===== config.mk =====
export PLATFORM = ihp-sg13g2
export DESIGN_NAME = ysyx_2022040010_icache
export DESIGN_NICKNAME = d
export VERILOG_FILES = /design/src/rtl/ysyx_2022040010_icache_pkg.sv /design/src/rtl/ysyx_2022040010_icache_array.sv /design/src/rtl/ysyx_2022040010_icache.sv
export SDC_FILE = /design/constraint.sdc
export NUM_CORES = 2
export LEC_CHECK = 0
export BUFFER_PORTS_ARGS = -buffer_cell sg13g2_buf_2
export CAP_MARGIN = 20
export CORE_MARGIN = 20
export CORE_UTILIZATION = 50
export DETAILED_ROUTE_END_ITERATION = 10
export PLACE_DENSITY = 0.73
export RECOVER_POWER = 50
export SLEW_MARGIN = 10
export SYNTH_ARGS = -nofsm -noshare
export SYNTH_HDL_FRONTEND = slang
export SYNTH_HIERARCHICAL = 1
export SYNTH_SLANG_ARGS = --single-unit

===== constraint.sdc =====
create_clock -name clk -period 2.15 [get_ports clk]
set_clock_uncertainty 0.15 [all_clocks]
set_input_delay 0.215 -clock clk [delete_from_list [all_inputs] [get_ports clk]]
set_output_delay 0.215 -clock clk [all_outputs]
set_load 0.01 [all_outputs]

===== src/rtl/ysyx_2022040010_icache_pkg.sv =====
// Shared constants for the direct-mapped instruction cache: default geometry,
// FSM encodings, address field widths and the word-select helper.
package ysyx_2022040010_icache_pkg;

  localparam int ICACHE_LINES_DEFAULT = 64;

  localparam logic [0:0] ICACHE_IDLE = 1'b0;
  localparam logic [0:0] ICACHE_MISS = 1'b1;

  localparam int ICACHE_ADDR_W   = 64;
  localparam int ICACHE_PADDR_W  = 32;
  localparam int ICACHE_OFFSET_W = 3;
  localparam int ICACHE_INST_W   = 32;
  localparam int ICACHE_LINE_W   = 64;
  // Line address = physical address without the byte offset.
  localparam int ICACHE_LADDR_W  = ICACHE_PADDR_W - ICACHE_OFFSET_W;

  function automatic logic [ICACHE_INST_W-1:0] icache_sel_word(
    input logic [ICACHE_LINE_W-1:0] line,
    input logic                     hi
  );
    return hi ? line[63:32] : line[31:0];
  endfunction

endpackage


===== src/rtl/ysyx_2022040010_icache_array.sv =====
// Valid/tag/data storage for the icache: combinational read port, one write
// port and a global valid clear that takes effect before a same-edge write.
module ysyx_2022040010_icache_array
  import ysyx_2022040010_icache_pkg::*;
#(
  parameter int LINES = ICACHE_LINES_DEFAULT,
  parameter int IDX_W = $clog2(LINES),
  parameter int TAG_W = ICACHE_LADDR_W - IDX_W
) (
  input  logic                     clk,
  input  logic                     rst,
  input  logic [IDX_W-1:0]         rd_idx_i,
  output logic                     rd_valid_o,
  output logic [TAG_W-1:0]         rd_tag_o,
  output logic [ICACHE_LINE_W-1:0] rd_data_o,
  input  logic                     we_i,
  input  logic [IDX_W-1:0]         wr_idx_i,
  input  logic [TAG_W-1:0]         wr_tag_i,
  input  logic [ICACHE_LINE_W-1:0] wr_data_i,
  input  logic                     clr_i
);

  logic [LINES-1:0]                    valid_q, valid_d;
  logic [LINES-1:0][TAG_W-1:0]         tag_q, tag_d;
  logic [LINES-1:0][ICACHE_LINE_W-1:0] data_q, data_d;

  // NOTE: every always_comb target gets a full default first, so no path can
  // leave a value unassigned and infer a latch.
  always_comb begin
    valid_d = valid_q;
    tag_d   = tag_q;
    data_d  = data_q;
    if (clr_i) begin
      valid_d = '0;
    end
    if (we_i) begin
      valid_d[wr_idx_i] = 1'b1;
      tag_d[wr_idx_i]   = wr_tag_i;
      data_d[wr_idx_i]  = wr_data_i;
    end
  end

  // NOTE: state flops use non-blocking assignments so every flop samples the
  // pre-edge value regardless of statement order.
  always_ff @(posedge clk or negedge rst) begin
    if (!rst) begin
      valid_q <= '0;
    end else begin
      valid_q <= valid_d;
    end
  end

  // NOTE: tag and data storage is deliberately not reset; the valid bits gate
  // every use of it, and leaving it unreset keeps it mappable to plain flops.
  always_ff @(posedge clk) begin
    tag_q  <= tag_d;
    data_q <= data_d;
  end

  assign rd_valid_o = valid_q[rd_idx_i];
  assign rd_tag_o   = tag_q[rd_idx_i];
  assign rd_data_o  = data_q[rd_idx_i];

endmodule


===== src/rtl/ysyx_2022040010_icache.sv =====
// Direct-mapped read-only instruction cache with a single 64-bit line refill
// through the arbiter handshake. Define ICACHE_PERF_EN for hit/miss counters.
module ysyx_2022040010_icache
  import ysyx_2022040010_icache_pkg::*;
#(
  parameter int LINES = ICACHE_LINES_DEFAULT
) (
  input  logic                     clk,
  input  logic                     rst,
  input  logic                     isram_e_i,
  input  logic [ICACHE_ADDR_W-1:0] isram_addr_i,
  input  logic                     fence_i_i,
  output logic [ICACHE_INST_W-1:0] inst_o,
  output logic                     inst_valid_o,
  output logic                     stallreq_o,
  output logic                     icache_re_o,
  output logic [ICACHE_ADDR_W-1:0] icache_addr_o,
  input  logic [ICACHE_LINE_W-1:0] icache_data_i,
  input  logic                     icache_refresh_i
`ifdef ICACHE_PERF_EN
  ,
  output logic [63:0]              hit_cnt_o,
  output logic [63:0]              miss_cnt_o
`endif
);

  localparam int IDX_W = $clog2(LINES);
  localparam int TAG_W = ICACHE_LADDR_W - IDX_W;

  logic [0:0]                state_q, state_d;
  logic [ICACHE_LADDR_W-1:0] laddr_q, laddr_d;

  logic [IDX_W-1:0]         fetch_idx;
  logic [TAG_W-1:0]         fetch_tag;
  logic                     rd_valid;
  logic [TAG_W-1:0]         rd_tag;
  logic [ICACHE_LINE_W-1:0] rd_data;
  logic                     in_idle;
  logic                     in_miss;
  logic                     hit;
  logic                     miss_start;
  logic                     refill_we;
  logic                     unused_addr;

  assign fetch_idx = isram_addr_i[IDX_W+2:3];
  assign fetch_tag = isram_addr_i[31:IDX_W+3];
  // Upper half of the PC and the always-zero byte bits take no part in lookup.
  assign unused_addr = ^{isram_addr_i[63:32], isram_addr_i[1:0]};

  assign in_idle    = (state_q == ICACHE_IDLE);
  assign in_miss    = (state_q == ICACHE_MISS);
  assign hit        = isram_e_i & in_idle & rd_valid & (rd_tag == fetch_tag);
  assign miss_start = isram_e_i & in_idle & ~hit;
  assign refill_we  = in_miss & icache_refresh_i;

  ysyx_2022040010_icache_array #(
    .LINES (LINES),
    .IDX_W (IDX_W),
    .TAG_W (TAG_W)
  ) u_array (
    .clk        (clk),
    .rst        (rst),
    .rd_idx_i   (fetch_idx),
    .rd_valid_o (rd_valid),
    .rd_tag_o   (rd_tag),
    .rd_data_o  (rd_data),
    .we_i       (refill_we),
    .wr_idx_i   (laddr_q[IDX_W-1:0]),
    .wr_tag_i   (laddr_q[ICACHE_LADDR_W-1:IDX_W]),
    .wr_data_i  (icache_data_i),
    .clr_i      (fence_i_i)
  );

  // The latched line address is frozen for the whole MISS so the arbiter sees
  // a stable request even if fetch redirects its PC meanwhile.
  always_comb begin
    state_d = state_q;
    laddr_d = laddr_q;
    case (state_q)
      ICACHE_IDLE: begin
        if (miss_start) begin
          state_d = ICACHE_MISS;
          laddr_d = isram_addr_i[31:3];
        end
      end
      default: begin
        if (icache_refresh_i) begin
          state_d = ICACHE_IDLE;
        end
      end
    endcase
  end

  always_ff @(posedge clk or negedge rst) begin
    if (!rst) begin
      state_q <= ICACHE_IDLE;
      laddr_q <= '0;
    end else begin
      state_q <= state_d;
      laddr_q <= laddr_d;
    end
  end

  assign inst_valid_o  = hit;
  assign inst_o        = hit ? icache_sel_word(rd_data, isram_addr_i[2]) : '0;
  assign stallreq_o    = miss_start | in_miss;
  assign icache_re_o   = in_miss;
  assign icache_addr_o = in_miss ? {32'b0, laddr_q, 3'b0} : '0;

`ifdef ICACHE_PERF_EN
  logic [63:0] hit_cnt_q, hit_cnt_d;
  logic [63:0] miss_cnt_q, miss_cnt_d;

  always_comb begin
    hit_cnt_d  = hit_cnt_q + {63'b0, hit};
    miss_cnt_d = miss_cnt_q + {63'b0, miss_start};
  end

  always_ff @(posedge clk or negedge rst) begin
    if (!rst) begin
      hit_cnt_q  <= '0;
      miss_cnt_q <= '0;
    end else begin
      hit_cnt_q  <= hit_cnt_d;
      miss_cnt_q <= miss_cnt_d;
    end
  end

  assign hit_cnt_o  = hit_cnt_q;
  assign miss_cnt_o = miss_cnt_q;
`endif

endmodule


==> flow_metrics.env <==
export IMPL_nets=25900
export IMPL_peakVddDrop_v=0.0238
export IMPL_pre_cts_ws_ps=-2150
export IMPL_reg2regPathDepth=15
export IMPL_hold_path_end="u_array/valid_q[54]$_DFF_PN0_"
export IMPL_metal3_length_mm=508
export IMPL_vias=164000
export IMPL_worst_slew_pin_slew_ps=865
export IMPL_path_cells="buf_2 > buf_8 > buf_4 > buf_2 > buf_2 > buf_1 > mux4_1 > mux4_1 > a22oi_1 > nand2_2 > buf_8 > nor2b_1 > a21oi_2 > buf_8 > nor2_1 > buf_2"
export IMPL_p_total_uw=325000
export IMPL_clock_sinks=5662
export IMPL_gp_congestion=0.483
export IMPL_drt_iter0_drc=10500
export IMPL_vias_per_cell=6.35
export IMPL_cts_max_level=7
export IMPL_ys_types=38
export IMPL_fin_ws_ps=-1500
export IMPL_crit_arrival_ps=3290
export IMPL_setup_viol=3054
export IMPL_initial_core_util=0.502
export IMPL_finalHoldViolCount=0
export IMPL_critPathMaxFanout=8
export IMPL_final_setup_tns_ps=-312840
export IMPL_track_usage=0.137
export IMPL_syn_cell_area_sq_mm=0.483
export IMPL_crit_path_frequent_cell="buf_2"
export IMPL_synthCells=16200
export IMPL_status="finished, violations left"
export IMPL_grt_max_degree=17
export IMPL_io_buffers=162
export IMPL_final_hold_worst_slack_ps=145
export IMPL_synth_top_cell_area_share=0.575
export IMPL_fp_dieArea_sq_mm=1.05
export IMPL_max_freq_ghz=0.274
export IMPL_routedWlPerCell_um=44.9
export IMPL_yosys_area_top_type="dfrbpq_1"
export IMPL_reg2reg_from="u_array/tag_q[708]$_DFFE_PP_"
export IMPL_final_cell_mix="mux2_1 (5702), dfrbpq_1 (5656), tiehi (5568)"
export IMPL_routed_wl_mm=1160
export IMPL_cts_tree="done"
export IMPL_wl_metal2_mm=588
export IMPL_cpPeakStageDelay_ps=330
export IMPL_cp_end_kind="output port"
export IMPL_fp_coreArea_sq_mm=0.961
export IMPL_start_kind="primary input"
export IMPL_period_share=1.70
export IMPL_hpwl_mm=879
export IMPL_antenna_found_initial=79
export IMPL_cts_buffers=906
export IMPL_crit_required_ps=1780
export IMPL_yosysWarnings=4
export IMPL_grt_pass1_vias=172000
export IMPL_leakagePower_uw=28.0
export IMPL_slew_headroom=0.655
export IMPL_seq_area_frac_synth=0.575
export IMPL_min_path_type="flop to flop"
export IMPL_drv_slew=0
export IMPL_reg2reg_setup_slack_ps=-700
export IMPL_ys_flop_type="dfrbpq_1"
export IMPL_drc=0
export IMPL_r2r_end="laddr_q[20]$_DFFE_PN0P_"
export IMPL_die_width_mm=1.02
export IMPL_min_from="u_array/valid_q[54]$_DFF_PN0_"
export IMPL_critPathKind="primary input to output port"
export IMPL_finalNonFillerCells=25800
export IMPL_well_tap_count=0
export IMPL_placedCellCount=24700
export IMPL_min_path_cells=2
export IMPL_path_clk_slew_ps=20
export IMPL_min_period_ps=3650
export IMPL_synth_seq_cells=5662
export IMPL_fp_row_count=259
export IMPL_avgSynthCellArea_sq_um=29.7
export IMPL_cp_slowest_cell="a21oi_2"
export IMPL_synth_area_leaders="dfrbpq_1 (57%), mux2_1 (21%), mux4_1 (13%)"
export IMPL_first_pass_iters=6
export IMPL_violations="fanout limit, setup timing"
export IMPL_drv_fanout=5
export IMPL_cap_violations=0
export IMPL_area_growth_pct=22.1
export IMPL_ant_nets=0
export IMPL_mostFrequentLayoutCell="mux2_1"
export IMPL_grt_setup_unrepaired="yes"
export IMPL_grt_overflow=0
export IMPL_clock_latency_ps=600
export IMPL_powerDensity_mw_per_mm2=552
export IMPL_root_buffer="buf_16"
export IMPL_grt_pass1_wl_mm=1600
export IMPL_clockBufferDepth=5
export IMPL_drive_above_1_share=0.102
export IMPL_die_y_mm=1.02
export IMPL_io_pin_count=232
export IMPL_dr_wl_metal4_mm=60.9
## layout make-up
cell class              count  area, sq um
multi-input cells        8624       176000
diodes                     12         65.3
fillers                 43000       372000
tie cells                5603        40700
flip-flops and latches   5662       277000
clock buffers             967        43800
repair buffers           4952        50800
inverters                  21          118
clock inverters             1         5.44
## cell usage after synthesis, types with 7 or more instances
library cell	number
a21oi_1	130
a221oi_1	56
a22oi_1	144
and2_1	49
buf_1	780
buf_16	85
buf_2	125
buf_4	460
buf_8	485
dfrbpq_1	5662
inv_1	19
mux2_1	5702
mux4_1	1591
nand2_1	149
nand2b_1	137
nand3_1	75
nor2_1	213
nor2_2	24
nor2b_1	58
nor3_1	54
o21ai_1	193
xnor2_1	16
xor2_1	7
## stage by stage
stage	cell area, sq um	util
3_5_place_dp	545000	0.567
5_1_grt	589000	0.613
3_3_place_gp	545000	0.567
6_report	589000	0.613
4_1_cts	592000	0.616
2_1_floorplan	524000	-
## registers in the layout, summed over array words and instances, names as in the netlist
register         flops
u_array/valid_q     64
icache_re_o          1
u_array/tag_q     1472
laddr_q             29
u_array/data_q    4096
## critical path, delay by kind of cell
family	cells	cell delay, ps
compound gates	2	460
simple gates	3	420
buf+inv	9	1700
mux	2	450
## repair_timing
| action | in CTS | in global routing |
|---|---|---|
| pin swaps | 17 | 14 |
| hold endpoints to repair | 4167 | 133 |
| setup buffers | 11 | 10 |
| hold buffers | 172 | 6 |
| endpoints found under the setup margin | 111 | 165 |
| gates resized for setup | 44 | 48 |
## layer usage
layer | track usage | share of wire
Metal3 | 0.220 | 0.44
Metal4 | 0.0135 | 0.053
Metal5 | 0.000428 | 0.0016
Metal2 | 0.324 | 0.51
## where the power goes
part	internal (uW)	total (uW)	switching, uW
clock network	65300	98400	33100
logic	24400	38400	14000
registers	179000	188000	9510
total	269000	325000	56600
## cell families after synthesis
| logic type | Yosys count | synth area share |
|---|---|---|
| AOI/OAI and AO/OA | 525 | 0.0111 |
| and+or+nand+nor | 783 | 0.0136 |
| muxes | 7293 | 0.340 |
| other | 2 | 0.0000301 |
| buffers and inverters | 1956 | 0.0599 |
| xor gates and xnor gates | 23 | 0.000692 |
| DFF | 5662 | 0.575 |
## worst max-delay path by stage
stage	to	slack, ps	startpoint	depth (start not counted)
after global routing	inst_o[6]	-1840	u_array/tag_q[1366]$_DFFE_PP_	16
after detailed placement	inst_o[3]	-2150	isram_addr_i[3]	16
after CTS	inst_o[6]	-1740	u_array/tag_q[708]$_DFFE_PP_	15
after global placement	inst_o[3]	-2170	isram_addr_i[3]	16
final	inst_o[3]	-1500	isram_addr_i[3]	16
after floorplan	laddr_q[0]$_DFFE_PN0P_	-100	isram_addr_i[5]	16
No activity file was read; power rests on OpenSTA's default activity.
